--- src/rtl/serial_alu_pkg.sv ---
// Shared encodings for the bit-serial add/subtract controller.
package serial_alu_pkg;

  localparam logic [1:0] ST_IDLE = 2'd0;
  localparam logic [1:0] ST_RUN  = 2'd1;
  localparam logic [1:0] ST_DONE = 2'd2;

  localparam logic OP_ADD = 1'b0;
  localparam logic OP_SUB = 1'b1;

  typedef enum logic [1:0] {
    StIdle = ST_IDLE,
    StRun  = ST_RUN,
    StDone = ST_DONE
  } state_e;

endpackage

--- src/rtl/serial_addsub_ctrl_if.sv ---
// Host-side handshake and operand/result bundle for serial_addsub_ctrl.
interface serial_addsub_ctrl_if #(
  parameter int unsigned WIDTH = 8
) ();

  logic             start;
  logic             op_sub;
  logic [WIDTH-1:0] a;
  logic [WIDTH-1:0] b;
  logic             busy;
  logic             done;
  logic [WIDTH-1:0] result;
  logic             cout;
  logic             overflow;

  modport master (
    output start, op_sub, a, b,
    input  busy, done, result, cout, overflow
  );

  modport slave (
    input  start, op_sub, a, b,
    output busy, done, result, cout, overflow
  );

endinterface

--- src/rtl/adder.sv ---
// 1-bit full-adder cell shared by the serial datapath.
module adder (
  input  logic A,
  input  logic B,
  input  logic cin,
  output logic out,
  output logic cout
);

  assign out  = A ^ B ^ cin;
  assign cout = (A & B) | (cin & (A ^ B));

endmodule

--- src/rtl/serial_addsub_ctrl.sv ---
// Bit-serial add/subtract controller: feeds operands LSB-first through one
// full-adder cell, one bit per clock, with a start/busy/done handshake.
module serial_addsub_ctrl
  import serial_alu_pkg::*;
#(
  parameter int unsigned WIDTH = 8,
  parameter int unsigned CNT_W = $clog2(WIDTH)
) (
  input  logic                clk,
  input  logic                rst,
  serial_addsub_ctrl_if.slave bus
);

  localparam logic [CNT_W-1:0] LastBit = CNT_W'(WIDTH - 1);

  state_e           r_state;
  state_e           w_state_d;
  logic [WIDTH-1:0] r_sh_a;
  logic [WIDTH-1:0] r_sh_b;
  logic [WIDTH-1:0] r_result;
  logic [CNT_W-1:0] r_cnt;
  logic             r_carry;
  logic             r_cout;
  logic             r_ovf;

  logic w_sum;
  logic w_cout;
  logic w_last;
  logic w_oob;
  logic w_accept;

  assign w_last   = (r_cnt == LastBit);
  // Only reachable for non-power-of-two widths after an upset; recover to IDLE.
  assign w_oob    = ({1'b0, r_cnt} >= (CNT_W + 1)'(WIDTH));
  assign w_accept = bus.start && ((r_state == StIdle) || (r_state == StDone));

  adder u_adder (
    .A    (r_sh_a[0]),
    .B    (r_sh_b[0]),
    .cin  (r_carry),
    .out  (w_sum),
    .cout (w_cout)
  );

  always_comb begin
    w_state_d = r_state;
    case (r_state)
      StIdle, StDone: w_state_d = bus.start ? StRun : StIdle;
      StRun: begin
        if (w_oob) begin
          w_state_d = StIdle;
        end else if (w_last) begin
          w_state_d = StDone;
        end
      end
      default: w_state_d = StIdle;
    endcase
  end

  always_ff @(posedge clk or posedge rst) begin
    if (rst) begin
      r_state <= StIdle;
    end else begin
      r_state <= w_state_d;
    end
  end

  always_ff @(posedge clk or posedge rst) begin
    if (rst) begin
      r_sh_a   <= '0;
      r_sh_b   <= '0;
      r_result <= '0;
      r_cnt    <= '0;
      r_carry  <= 1'b0;
      r_cout   <= 1'b0;
      r_ovf    <= 1'b0;
    end else if (w_accept) begin
      // Subtract as A + ~B + 1: invert B here and seed the carry with 1.
      r_sh_a  <= bus.a;
      r_sh_b  <= (bus.op_sub == OP_ADD) ? bus.b : ~bus.b;
      r_carry <= (bus.op_sub == OP_SUB);
      r_cnt   <= '0;
    end else if (r_state == StRun && !w_oob) begin
      r_sh_a   <= r_sh_a >> 1;
      r_sh_b   <= r_sh_b >> 1;
      r_result <= {w_sum, r_result[WIDTH-1:1]};
      r_carry  <= w_cout;
      r_cnt    <= w_last ? '0 : r_cnt + 1'b1;
      if (w_last) begin
        r_cout <= w_cout;
        r_ovf  <= r_carry ^ w_cout;
      end
    end
  end

  assign bus.busy     = (r_state == StRun);
  assign bus.done     = (r_state == StDone);
  assign bus.result   = r_result;
  assign bus.cout     = r_cout;
  assign bus.overflow = r_ovf;

endmodule

--- src/flat_wrapper.sv ---
// flat-port wrapper written by rule: the top's interface ports become plain ports
module serial_addsub_ctrl_flat import serial_alu_pkg::*;
#(
  parameter int unsigned WIDTH = 8,
  parameter int unsigned CNT_W = $clog2(WIDTH)
)
  (clk, rst, bus_start, bus_op_sub, bus_a, bus_b, bus_busy, bus_done, bus_result, bus_cout, bus_overflow);
  serial_addsub_ctrl_if #(.WIDTH(WIDTH)) bus_i ();
  input  logic clk;
  input  logic rst;
  input wire logic [$bits(bus_i.start)-1:0] bus_start;
  input wire logic [$bits(bus_i.op_sub)-1:0] bus_op_sub;
  input wire logic [$bits(bus_i.a)-1:0] bus_a;
  input wire logic [$bits(bus_i.b)-1:0] bus_b;
  output wire logic [$bits(bus_i.busy)-1:0] bus_busy;
  output wire logic [$bits(bus_i.done)-1:0] bus_done;
  output wire logic [$bits(bus_i.result)-1:0] bus_result;
  output wire logic [$bits(bus_i.cout)-1:0] bus_cout;
  output wire logic [$bits(bus_i.overflow)-1:0] bus_overflow;
  assign bus_i.start = bus_start;
  assign bus_i.op_sub = bus_op_sub;
  assign bus_i.a = bus_a;
  assign bus_i.b = bus_b;
  assign bus_busy = bus_i.busy;
  assign bus_done = bus_i.done;
  assign bus_result = bus_i.result;
  assign bus_cout = bus_i.cout;
  assign bus_overflow = bus_i.overflow;
  serial_addsub_ctrl #(.WIDTH(WIDTH), .CNT_W(CNT_W)) u_core (.clk(clk), .rst(rst), .bus(bus_i));
endmodule
--- config.mk ---
export PLATFORM = ihp-sg13g2
export DESIGN_NAME = serial_addsub_ctrl_flat
export DESIGN_NICKNAME = d
export VERILOG_FILES = /design/src/rtl/serial_alu_pkg.sv /design/src/rtl/serial_addsub_ctrl_if.sv /design/src/rtl/adder.sv /design/src/rtl/serial_addsub_ctrl.sv /design/src/flat_wrapper.sv
export SDC_FILE = /design/constraint.sdc
export NUM_CORES = 1
export LEC_CHECK = 0
export BUFFER_PORTS_ARGS = -buffer_cell sg13g2_buf_4
export CORE_UTILIZATION = 35
export DETAILED_ROUTE_END_ITERATION = 8
export SYNTH_ARGS = -nofsm -noshare
export SYNTH_HDL_FRONTEND = slang
export SYNTH_SLANG_ARGS = --single-unit
--- constraint.sdc ---
create_clock -name clk -period 0.9 [get_ports clk]
set_input_delay 0.09 -clock clk [delete_from_list [all_inputs] [get_ports clk]]
set_output_delay 0.09 -clock clk [all_outputs]
set_load 0.01 [all_outputs]
---- After elaboration in Yosys (flattened, before gate mapping) ----
Index checks and enable logic that the tools add are counted.
word-level totals
  register bits after elaboration ......... 32
  bits of input ports ..................... 20
  output and inout bits ................... 12
  word-level logic and storage cells ...... 41
cells by class
  $add $sub $neg .......................... 1
  equal/unequal tests ..................... 4
  muxes and demuxes ....................... 13
  bitwise logic cells ..................... 8
  reductions and logical operators ........ 7
operators by type and width
  operator             number
  $mux 8               5
  $mux 3               3
  $not 8->8            1
  $pmux 2 s2           1
  $add 3x1->3 const B  1
  $eq 3x3->1 const B   1
  $mux 1               3
  $reduce_and 3->1     1
  $xor 1x1->1          3
  $and 1x1->1          2
  $eq 2x1->1 const B   1
  $eq 2x2->1 const B   1
  $logic_not 2->1      1
  $mux 2               1
  $ne 2x1->1 const B   1
  $reduce_and 2->1     1
  $reduce_bool 2->1    1
  $reduce_or 2->1      1
  $logic_and 1x1->1    1
  $logic_or 1x1->1     1
  $not 1->1            1
  $or 1x1->1           1

---- Logic depth before layout (Yosys ltp) ----
Gate-level depths: netlist of run 1.
  depth in word-level cells ............... 5
  depth in mapped cells ................... 6
  gate-level depth less buffers ........... 4

---- Modules after synthesis ----
Synthesis of run 1 repeated with hierarchy kept, for this count alone.
unflattened totals
  cells, all modules ...................... 117
  area, all modules ....................... 2,815.9 µm²
modules (own cells, without submodules)
  module              instances  cells each  area each (µm²)  seq. area each (µm²)
  serial_addsub_ctrl  1          112         2,763.3          1,567.6
  adder               1          5           52.6             0.0

---- Least setup slack after synthesis of run 1 ----
OpenSTA, ideal clock, no wires.
  path type ............................... flip-flop to flip-flop
  from .................................... register u_core.r_state[1]
  to ...................................... register u_core.r_ovf, in the netlist u_core.bus.overflow
  setup time .............................. 122 ps
  arrival time ............................ 705 ps
  data required time ...................... 778 ps
  setup slack ............................. 73 ps
  cell stages (with the launch flop) ...... 6
  path buffers ............................ 1
  cells stage by stage .................... dfrbpq_1 > nand2b_2 > inv_4 > buf_8 > and2_2 > mux2_1
between the ends
  cells in the longest elaborated chain, start to end .. 5
  elaborated cells on any way between the ends .. 7
  those cells by class .................... eq/ne: 2; bitwise: 1; reduce/logical: 4
RTL lines
  what                                           RTL line                  text
  from (decl)                                    serial_addsub_ctrl.sv:16  state_e r_state;
  from (signal assigned)                         serial_addsub_ctrl.sv:62  r_state <= StIdle;
  from (signal assigned)                         serial_addsub_ctrl.sv:64  r_state <= w_state_d;
  $eq 2x2->1 or $logic_not 2->1 (tied branches)  serial_addsub_ctrl.sv:35  assign w_accept = bus.start && ((r_state == StIdle) || (r_state == StDone));
  $logic_or 1x1->1                               serial_addsub_ctrl.sv:35
  $logic_and 1x1->1                              serial_addsub_ctrl.sv:35
  $not 1->1 (no line)                            n/a
  $reduce_and 3->1 (no line) *                   n/a
  to (signal assigned)                           serial_addsub_ctrl.sv:91  r_ovf <= r_carry ^ w_cout;
  to (decl)                                      serial_addsub_ctrl.sv:24  logic r_ovf;
Mark *: on every way between the ends. The rest lies on a longest branch, timed or not.
A chain may end at the register's enable or synchronous reset.

---- Final worst setup path of run 1 ----
  from .................................... register u_core.r_state[1]
  to ...................................... register u_core.r_sh_a[4]
between the ends
  cells in the longest elaborated chain, start to end .. 4
  elaborated cells on any way between the ends .. 7
  those cells by class .................... eq/ne: 2; mux: 1; reduce/logical: 4
RTL lines
  what                                           RTL line                  text
  $eq 2x2->1 or $logic_not 2->1 (tied branches)  serial_addsub_ctrl.sv:35
  $logic_or 1x1->1                               serial_addsub_ctrl.sv:35
  $logic_and 1x1->1                              serial_addsub_ctrl.sv:35
  $mux 8 or $reduce_bool 2->1 (tied branches)    n/a
  to (signal assigned)                           serial_addsub_ctrl.sv:79  r_sh_a <= bus.a;
  to (signal assigned)                           serial_addsub_ctrl.sv:84  r_sh_a <= r_sh_a >> 1;
  to (decl)                                      serial_addsub_ctrl.sv:18  logic [WIDTH-1:0] r_sh_a;
Several ways; a longest one is shown, not always the timed one.

==> flow_metrics.tcl, run 1 <==
set metrics [dict create \
    run_status "completed" \
    cap_violations 0 \
    comb_power_share 0.348 \
    die_h_microns 124 \
    drt_wl_total_mm 4.90 \
    fin_tns_setup_ps 0 \
    arrival_ps 980 \
    cp-start-kind "flop" \
    viasPerCell 5.77 \
    die_x_microns 124 \
    finalHoldWorstSlack_ps 33.7 \
    drc 0 \
    final_cell_mix "42 x buf_4, 30 x dfrbpq_1, 25 x mux2_1" \
    yosysUniqueCellTypes 24 \
    fp.coreArea_sq_mm 0.00772 \
    yosys_warnings 1 \
    slew_violations 0 \
    layout.nets 217 \
    synthSimpleGateAreaFrac 0.122 \
    dieArea_sq_mm 0.0154 \
    yosys.area_share.xor_xnor 0.0624 \
    worstMarginPinSlew_ps 216 \
    rows 23 \
    critPathCapture "u_core.r_sh_a[4]" \
    worstSetupPathType "flop to flop" \
    max_slew_margin 0.914 \
    multiInputGateArea_sq_mm 0.00110 \
    seqPwrFrac 0.535 \
    p_per_area_mw_per_mm2 1640 \
    vdd_drop_max_v 0.0125 \
    setup_viol 0 \
    hp-class "primary input to flop" \
    areaGrowthSynthToFinish_pct 29.1 \
    grt_pass1_vias 1211 \
    ant_nets 0 \
    crit_required_ps 1010 \
    cts.reportedPaths.clkPinSlew_ps 40 \
    cts_max_level 3 \
    critPathMaxFanout 4 \
    worstRegToRegCells 5 \
    synth_seq_cells 32 \
    clkLatencyLatePin_ps 220 \
    dp.cells 176 \
    reg2reg_from "u_core.r_state[1]" \
    fmax_mhz 1150 \
    crit_top_cell "mux2_1" \
    fin_skew_ps 2.69 \
    vias 1125 \
    worstReg2RegEnd "u_core.r_sh_a[4]" \
    drtIter0Drc 43 \
    seq_area_frac_synth 0.562 \
    p_int_mw 4.51 \
    seq_area_sq_mm 0.00157 \
    clock-root-buffer "buf_4" \
    syn_nets 154 \
    ctsHoldBuffers 0 \
    switchingPower_mw 1.39 \
    layout_commonest_cell "buf_4" \
    rsz0062_at_grt "true" \
    synthMuxAreaShare 0.163 \
    clock_power_share 0.116 \
    syn-cell-area_sq_mm 0.00279 \
    antenna_found_initial 0 \
    hold_viol 0 \
    reg2reg_slack_ps 30 \
    drive_gt1_frac 0.272 \
    cts_buffer_depth 2 \
    synth_comb_area_leader "multiplexers" \
    track_usage 0.0472 \
    grt_max_degree 9 \
    period_minus_slack_ps 867 \
    wl_metal4_microns 62 \
    final_cells 195 \
    wl_per_cell_microns 25.1 \
    p_sw_frac 0.235 \
    synth-compound-area-share 0.0487 \
    dpl.hpwl_mm 3.70 \
    initial_utilization 0.361 \
    synthCells 134 \
    cts_tree "done" \
    wl_metal2_mm 2.65 \
    nFillCells 460 \
    gp_congestion 0.493 \
    drv_fanout 0 \
    portBuffers 31 \
    nWellTaps 0 \
    crit_slowest_cell "dfrbpq_2" \
    crit_start "u_core.r_state[1]" \
    max_stage_delay_ps 180 \
    post-route-period-util 0.964 \
    holdPathStages 3 \
    numCtsBuffers 9 \
    p_leak_nw 282 \
    overflow 0 \
    first_pass_iters 4 \
    io_pins 32 \
    grt_pass1_wl_mm 7.82 \
    dr_wl_metal3_mm 2.19 \
    endpoint_kind "flop" \
    highest_layer "Metal4" \
    path_cells "nand2b_2 > inv_4 > buf_2 > mux2_1 > mux2_1" \
    avgSynthCellArea_sq_um 20.8 \
    clock_sinks 32 \
    diodes 0 \
]
==> what timing repair did <==
item | 4_1_cts | 5_1_grt
hold endpoints to repair | 0 | 0
pin swaps | 0 | 1
setup buffers | 2 | 9
gates cloned | 0 | 0
resized for setup | 0 | 10
setup endpoints to repair | 1 | 18
==> kinds of logic (layout without fill, tap and decap cells) <==
family                    after synthesis  in the layout
and+or+nand+nor                        39             39
xor gates and xnor gates               12             12
DFF                                    32             32
buffers and inverters                  12             73
AOI/OAI and AO/OA                      14             14
muxes                                  25             25
==> cell usage after synthesis (all sizes together) <==
library cell	count	area share
a21oi	2	0.0065
nand3	1	0.0033
o21ai	9	0.029
nor2b	2	0.0065
nand2	5	0.013
a22oi	2	0.0078
nor2	15	0.039
xor2	9	0.047
buf	7	0.031
inv	5	0.012
and2	1	0.0039
dfrbpq	32	0.56
or3	1	0.0046
nand3b	2	0.0091
a221oi	1	0.0052
and3	1	0.0046
mux2	25	0.16
xnor2	3	0.016
nand2b	3	0.012
nor3	8	0.026
==> cell type report <==
type                            instances  area share
Timing Repair Buffer                   59       0.212
Sequential cell                        32       0.436
Clock buffer                            9      0.0363
Multi-Input combinational cell         90       0.306
Inverter                                5     0.00906
==> through the flow <==
step                      setup WS (ps)  cell area (sq um)  total power [mW]  utilization
after floorplan                    48.1               2790              4.35            -
after global placement             63.0               3330              4.94        0.431
after detailed placement           12.6               3330              5.02        0.431
after CTS                          5.71               3480              5.75        0.450
after global routing              -16.4               3600              6.25        0.467
final                              32.7               3600              5.90        0.467
==> flip-flops by register name, summed over array words and instances, names as in the netlist <==
| name | cells |
|---|---|
| u_core.r_carry | 1 |
| u_core.r_state | 2 |
| u_core.r_cnt | 3 |
| u_core.r_sh_b | 8 |
| u_core.bus.cout | 1 |
| u_core.bus.result | 8 |
| u_core.r_sh_a | 8 |
| u_core.bus.overflow | 1 |
==> power by group through the flow <==
stage                     sequential, mW  combinational, mW  clock, mW
after floorplan                     3.13               1.22          0
after global placement              3.16               1.78          0
final                               3.16               2.06      0.687
after detailed placement            3.17               1.85          0
after CTS                           3.16               1.88      0.708
after global routing                3.23               2.25      0.764
==> layer usage <==
layer | global-route usage | vias to the layer above
Metal5 | 0 | -
Metal3 | 0.0753 | 10
Metal4 | 0.00183 | 0
Metal1 | - | 604
Metal2 | 0.117 | 511
==> worst min path at each step <==
stage,start,end,slack [ps]
after detailed placement,bus_a[7],u_core.r_sh_a[7],260
after CTS,bus_a[7],u_core.r_sh_a[7],30
after global routing,bus_a[7],u_core.r_sh_a[7],10
after floorplan,bus_a[7],u_core.r_sh_a[7],190
final,bus_a[7],u_core.r_sh_a[7],30
after global placement,bus_a[7],u_core.r_sh_a[7],260
==> critical path: cells and delay by family (launching register included) <==
kind                   cells  cell delay [ps]
buffers and inverters      2              180
flip-flops                 1              180
AND/OR/NAND/NOR            1              120
multiplexers               2              280
Note: power is estimated with default switching activity, not from simulation.
==> run 2, diff against run 1 <==
--- a/config.mk
+++ b/config.mk
@@ -5,6 +5,7 @@
 export SDC_FILE = /design/constraint.sdc
 export NUM_CORES = 1
 export LEC_CHECK = 0
+export ABC_AREA = 1
 export BUFFER_PORTS_ARGS = -buffer_cell sg13g2_buf_4
 export CORE_UTILIZATION = 35
 export DETAILED_ROUTE_END_ITERATION = 8
==> run 2 against run 1 <==
  * Area after synthesis grew 2.9%
  * Die area grew 2.1%
  * Via count grew 2.6%
  * Non-clock buffer count shrank 8
==> flow_metrics.tcl, run 2 <==
set metrics [dict create \
    clock_power_share 0.114 \
    critPathMaxFanout 3 \
    drtIter0Drc 42 \
    layout.nets 240 \
    pre_cts_slack_ps 35.8 \
    synth_top_area_frac 0.546 \
    wl_metal2_mm 2.48 \
    vias 1154 \
    endpoint_kind "output port" \
    fp.coreArea_sq_mm 0.00785 \
    synthCells 165 \
    drt_wl_total_mm 4.68 \
    hp-class "primary input to flop" \
    yosysUniqueCellTypes 22 \
    gp_congestion 0.474 \
    yosys.area_share.xor_xnor 0.0455 \
    cts_setup_buffers 0 \
    p_leak_nw 287 \
    cts.reportedPaths.clkPinSlew_ps 40 \
    synth-compound-area-share 0.0720 \
    rows 23 \
    avgSynthCellArea_sq_um 17.4 \
    synth_top_flop_cell "dfrbpq_1" \
    grt_pass1_wl_mm 7.78 \
    p_per_area_mw_per_mm2 1630 \
    io_pins 32 \
    arrival_ps 740 \
    dieArea_sq_mm 0.0158 \
    die_h_microns 126 \
    vdd_drop_max_v 0.0222 \
    grt_max_degree 9 \
    max_slew_margin 0.915 \
    synth_comb_area_leader "simple AND/OR/NAND/NOR gates" \
    areaGrowthSynthToFinish_pct 25.9 \
    switchingPower_mw 1.53 \
    die_x_microns 126 \
    synth_most_common_cell "dfrbpq_1" \
    slew_violations 0 \
    drc 0 \
    cts_max_level 3 \
    syn-cell-area_sq_mm 0.00287 \
    synthSimpleGateAreaFrac 0.234 \
    dr_wl_metal3_mm 2.11 \
    initial_utilization 0.366 \
    fin_skew_ps 2.44 \
    nFillCells 479 \
    cts_buffer_depth 2 \
    cts_tree "done" \
    p_sw_frac 0.260 \
    synthMuxAreaShare 0.0442 \
    portBuffers 31 \
    synthTopCellsByArea "dfrbpq_1 55%, nand2_2 7.2%, nand2_1 5.1%" \
    worstMarginPinSlew_ps 212 \
    fin_ws_ps 65.2 \
    comb_power_share 0.346 \
    seq_area_frac_synth 0.546 \
    synth_top_cell_by_area "dfrbpq_1" \
    hold_viol 0 \
    ant_nets 0 \
    cap_violations 0 \
    numCtsBuffers 9 \
    wl_per_cell_microns 21.5 \
    wl_metal4_microns 85 \
    cts_resized 0 \
    ctsHoldBuffers 0 \
    crit_required_ps 810 \
    clock-root-buffer "buf_4" \
    worstSetupPathType "flop to output port" \
    clkLatencyLatePin_ps 220 \
    synth_seq_cells 32 \
    run_status "completed" \
    track_usage 0.0454 \
    ys_top_cells_by_count "32 x dfrbpq_1, 20 x nand2_1, 19 x nand2_2" \
    nWellTaps 0 \
    cp-start-kind "flop" \
    p_int_mw 4.35 \
    drv_fanout 0 \
    antenna_found_initial 0 \
    fin_tns_setup_ps 0 \
    final_cell_mix "41 x buf_4, 31 x dfrbpq_1, 20 x nand2_1" \
    drive_gt1_frac 0.349 \
    seqPwrFrac 0.540 \
    period_minus_slack_ps 835 \
    layout_commonest_cell "buf_4" \
    viasPerCell 5.29 \
    syn_nets 185 \
    grt_pass1_vias 1314 \
    fmax_mhz 1200 \
    dpl.hpwl_mm 3.70 \
    setup_viol 0 \
    rsz0062_at_grt "false" \
    yosys_warnings 1 \
    diodes 0 \
    overflow 0 \
    first_pass_iters 4 \
    clock_sinks 32 \
    post-route-period-util 0.928 \
]
-- run 2: changes by cell type after synthesis, moves of 3 or more --
cell     before  now
inv_1         4    9
xnor2_1       3    9
nand2_2       0   19
nor2_1       15   18
nor2_2        0    3
xor2_1        9    0
mux2_1       25    7
o21ai_1       9   14
nand2_1       5   20
a21oi_1       2    5
nor2b_1       2    7
-- run 2: through the flow --
stage                util  std cells  hold slack, ps  power [mW]  instance area [sq um]
detailed placement  0.442        209             281        5.23                   3470
floorplan               -        165             200        4.47                   2870
CTS                 0.459        218            47.4        5.91                   3600
global placement    0.442        209             271        5.19                   3470
global route        0.461        218            41.3        6.29                   3620
finish              0.461        218            54.3        5.89                   3620
-- run 2: critical path, cell delays in order, from the launching register on --
cell and delay, ps:
dfrbpq_2 210, inv_4 30, nor2_2 80, buf_2 110, buf_4 90
-- run 2: power by group through the flow --
stage | registers [mW] | logic [mW] | clock network [mW]
floorplan | 3.17 | 1.30 | 0
global placement | 3.19 | 1.99 | 0
detailed placement | 3.20 | 2.03 | 0
CTS | 3.18 | 2.04 | 0.696
global route | 3.24 | 2.28 | 0.767
finish | 3.18 | 2.04 | 0.673
-- run 2: cell families (layout without fill, tap and decap cells) --
family | count (synthesis) | count (layout)
AO/OA/AOI/OAI | 22 | 22
XOR/XNOR | 9 | 9
buffers and inverters | 18 | 71
flip-flops | 32 | 32
multiplexers | 7 | 7
AND/OR/NAND/NOR | 77 | 77
-- run 2: layout make-up --
class	instances	area, sq um	area share
inverters	11	70.8	0.0196
flip-flops and latches	32	1570	0.434
multi-input cells	115	1140	0.315
repair buffers	51	708	0.196
clock buffers	9	131	0.0361
-- run 2: per-layer routing --
metal	GRT usage	share of wire	vias to the layer above
Metal1	-	-	665
Metal2	0.110	0.53	474
Metal3	0.0755	0.45	15
Metal4	0	0.018	0
Metal5	0	0	-
-- run 2: path summary, 6_finish.rpt --
kind / from / to / slack (ps) / cells after the start
hold / removal: bus_a[7] / u_core.r_sh_a[7] / 50 / 3
min in group asynchronous: rst / u_core.bus.result[5] / 140 / 2
setup reg to reg: u_core.r_state[1] / u_core.bus.result[6] / 70 / 4
hold reg to reg: u_core.r_sh_a[4] / u_core.r_sh_a[4] / 290 / 2
max in group asynchronous: rst / u_core.bus.result[0] / 470 / 3
setup / recovery: u_core.r_state[0] / bus_busy / 70 / 4
==> run 3, diff against run 2 <==
--- a/config.mk
+++ b/config.mk
@@ -11,4 +11,5 @@
 export DETAILED_ROUTE_END_ITERATION = 8
 export SYNTH_ARGS = -nofsm -noshare
 export SYNTH_HDL_FRONTEND = slang
+export SYNTH_HIERARCHICAL = 1
 export SYNTH_SLANG_ARGS = --single-unit
==> constraint.sdc (replaced) <==
create_clock -name clk -period 1.1 [get_ports clk]
set_input_delay 0.11 -clock clk [delete_from_list [all_inputs] [get_ports clk]]
set_output_delay 0.11 -clock clk [all_outputs]
set_load 0.01 [all_outputs]
==> run 3 against run 2 <==
  * Synthesized cell count up 9.1%
  * Critical path depth is the same
  * Utilization fell by 1.1 points
  * Sequential power fell by 19%
  * Clock-buffer cell count stayed put
  * Clock skew up 1.5 ps
  * First-iteration DRC count is 110% higher
  * Largest power group unchanged
  * Sequential share of layout area is 0.52 points higher
  * Routed wire length rose by 3.7%
==> flow_metrics.tcl, run 3 <==
set metrics [dict create \
    endpoint_kind "output port" \
    synthSimpleGateAreaFrac 0.286 \
    drive_gt1_frac 0.274 \
    nWellTaps 0 \
    reg2reg_slack_ps 150 \
    wl_per_cell_microns 21.1 \
    crit_required_ps 990 \
    initial_utilization 0.373 \
    cts_buffer_depth 2 \
    p_leak_nw 292 \
    worstMarginPinSlew_ps 198 \
    p_sw_frac 0.272 \
    clkLatencyLatePin_ps 220 \
    vias 1257 \
    yosys.area_share.xor_xnor 0.0491 \
    path_cells "inv_4 > nor2_2 > buf_1 > buf_4" \
    ant_nets 0 \
    synthCells 180 \
    post-route-period-util 0.905 \
    cts_max_level 3 \
    grt_pass1_vias 1346 \
    p_int_mw 3.41 \
    arrival_ps 890 \
    seqPwrFrac 0.552 \
    viasPerCell 5.47 \
    numCtsBuffers 9 \
    areaGrowthSynthToFinish_pct 20.7 \
    gp_congestion 0.487 \
    avgSynthCellArea_sq_um 16.4 \
    overflow 0 \
    grt_pass1_wl_mm 7.94 \
    grt_max_degree 9 \
    fin_tns_setup_ps 0 \
    synth_top_cell_by_area "dfrbpq_1" \
    clock_power_share 0.120 \
    first_pass_iters 4 \
    vdd_drop_max_v 0.0149 \
    rsz0062_at_grt "false" \
    comb_power_share 0.328 \
    max_stage_delay_ps 260 \
    dpl.hpwl_mm 3.70 \
    max_slew_margin 0.921 \
    die_x_microns 127 \
    crit_slowest_cell "dfrbpq_1" \
    yosysUniqueCellTypes 22 \
    diodes 0 \
    drtIter0Drc 89 \
    synth_top_area_frac 0.530 \
    drt_wl_total_mm 4.85 \
    layout.nets 252 \
    dieArea_sq_mm 0.0161 \
    final_cell_mix "57 x nand2_1, 41 x buf_4, 32 x dfrbpq_1" \
    synth_seq_cells 32 \
    layout_commonest_cell "nand2_1" \
    hold_viol 0 \
    synthMuxAreaShare 0.0368 \
    seq_area_frac_synth 0.530 \
    path_delay_family "buffers and inverters" \
    synthTopCellsByArea "dfrbpq_1 53%, nand2_1 14%, nand2_2 5.2%" \
    syn-cell-area_sq_mm 0.00296 \
    switchingPower_mw 1.27 \
    ctsHoldBuffers 0 \
    critPathMaxFanout 6 \
    synth_comb_area_leader "simple AND/OR/NAND/NOR gates" \
    ys_top_cells_by_count "57 x nand2_1, 32 x dfrbpq_1, 14 x nand2_2" \
    io_pins 32 \
    drc 0 \
    synth_most_common_cell "nand2_1" \
    cts_setup_buffers 0 \
    run_status "completed" \
    worstSetupPathType "flop to output port" \
    hp-class "primary input to flop" \
    clock_sinks 32 \
    antenna_found_initial 0 \
    cp_num_buf_inv 3 \
    cts.reportedPaths.clkPinSlew_ps 40 \
    synth_top_flop_cell "dfrbpq_1" \
    slew_violations 0 \
    finalPower_mw 4.68 \
    portBuffers 31 \
    synth-compound-area-share 0.0392 \
    track_usage 0.0466 \
    setup_viol 0 \
    fmax_mhz 1000 \
    yosys_warnings 5 \
    cts_tree "done" \
    rows 23 \
    clock-root-buffer "buf_4" \
    die_h_microns 127 \
    p_per_area_mw_per_mm2 1310 \
    cap_violations 0 \
    period_minus_slack_ps 996 \
    drv_fanout 0 \
    fin_skew_ps 3.89 \
    cts_resized 0 \
    fp.coreArea_sq_mm 0.00793 \
    syn_nets 200 \
    cp-start-kind "flop" \
]
## run 3: power groups by stage
stage | Combinational [mW] | Sequential [mW] | Clock [mW]
global placement | 1.54 | 2.60 | 0
finish | 1.54 | 2.58 | 0.560
floorplan | 1.08 | 2.58 | 0
global route | 1.73 | 2.64 | 0.621
CTS | 1.55 | 2.59 | 0.576
detailed placement | 1.55 | 2.60 | 0
## run 3: cell families after synthesis
logic type | Yosys count
AND/OR/NAND/NOR | 102
flip-flops | 32
buffers and inverters | 18
AO/OA/AOI/OAI | 12
XOR/XNOR | 10
multiplexers | 6
## run 3: final timing paths
kind	end	start	cells after the start
worst max-delay path	bus_busy	u_core/r_state[0]	4
worst min-delay path	u_core/r_sh_a[7]	bus_a[7]	3
worst max register to register	u_core/r_sh_a[2]	u_core/r_state[0]	5
worst min register to register	u_core/bus.cout	u_core/bus.cout	2
max in group asynchronous	u_core/bus.result[2]	rst	3
min in group asynchronous	u_core/r_sh_a[4]	rst	2
## run 3: cell type report
type	instances	area (sq um)
fillers	488	4360
multi-input cells	130	1220
repair buffers	47	575
clock buffers	9	131
flip-flops and latches	32	1570
inverters	12	79.8
## run 3: worst register-to-register path: stages, from the launching register on
cell	delay, ps
dfrbpq_1	260
nand2_2	140
nand2_2	80
buf_1	190
nand3_1	110
nand2_1	50
## run 3: per-layer routing
| metal | track usage | part of all wire | wire [microns] | up-vias |
|---|---|---|---|---|
| Metal5 | 0 | 0 | 0 | - |
| Metal4 | 0.00207 | 0.028 | 137 | 0 |
| Metal3 | 0.0779 | 0.47 | 2260 | 18 |
| Metal2 | 0.110 | 0.51 | 2450 | 548 |
| Metal1 | - | - | - | 691 |
## run 3: stage by stage
stage	util	area, sq um	instances	worst slack, ps	hold WS, ps
2_1_floorplan	-	2960	180	228	248
3_3_place_gp	0.434	3440	221	177	281
3_5_place_dp	0.434	3440	221	147	284
4_1_cts	0.450	3570	230	88.6	85.2
5_1_grt	0.450	3570	230	32.2	94.6
6_report	0.450	3570	230	104	97.0
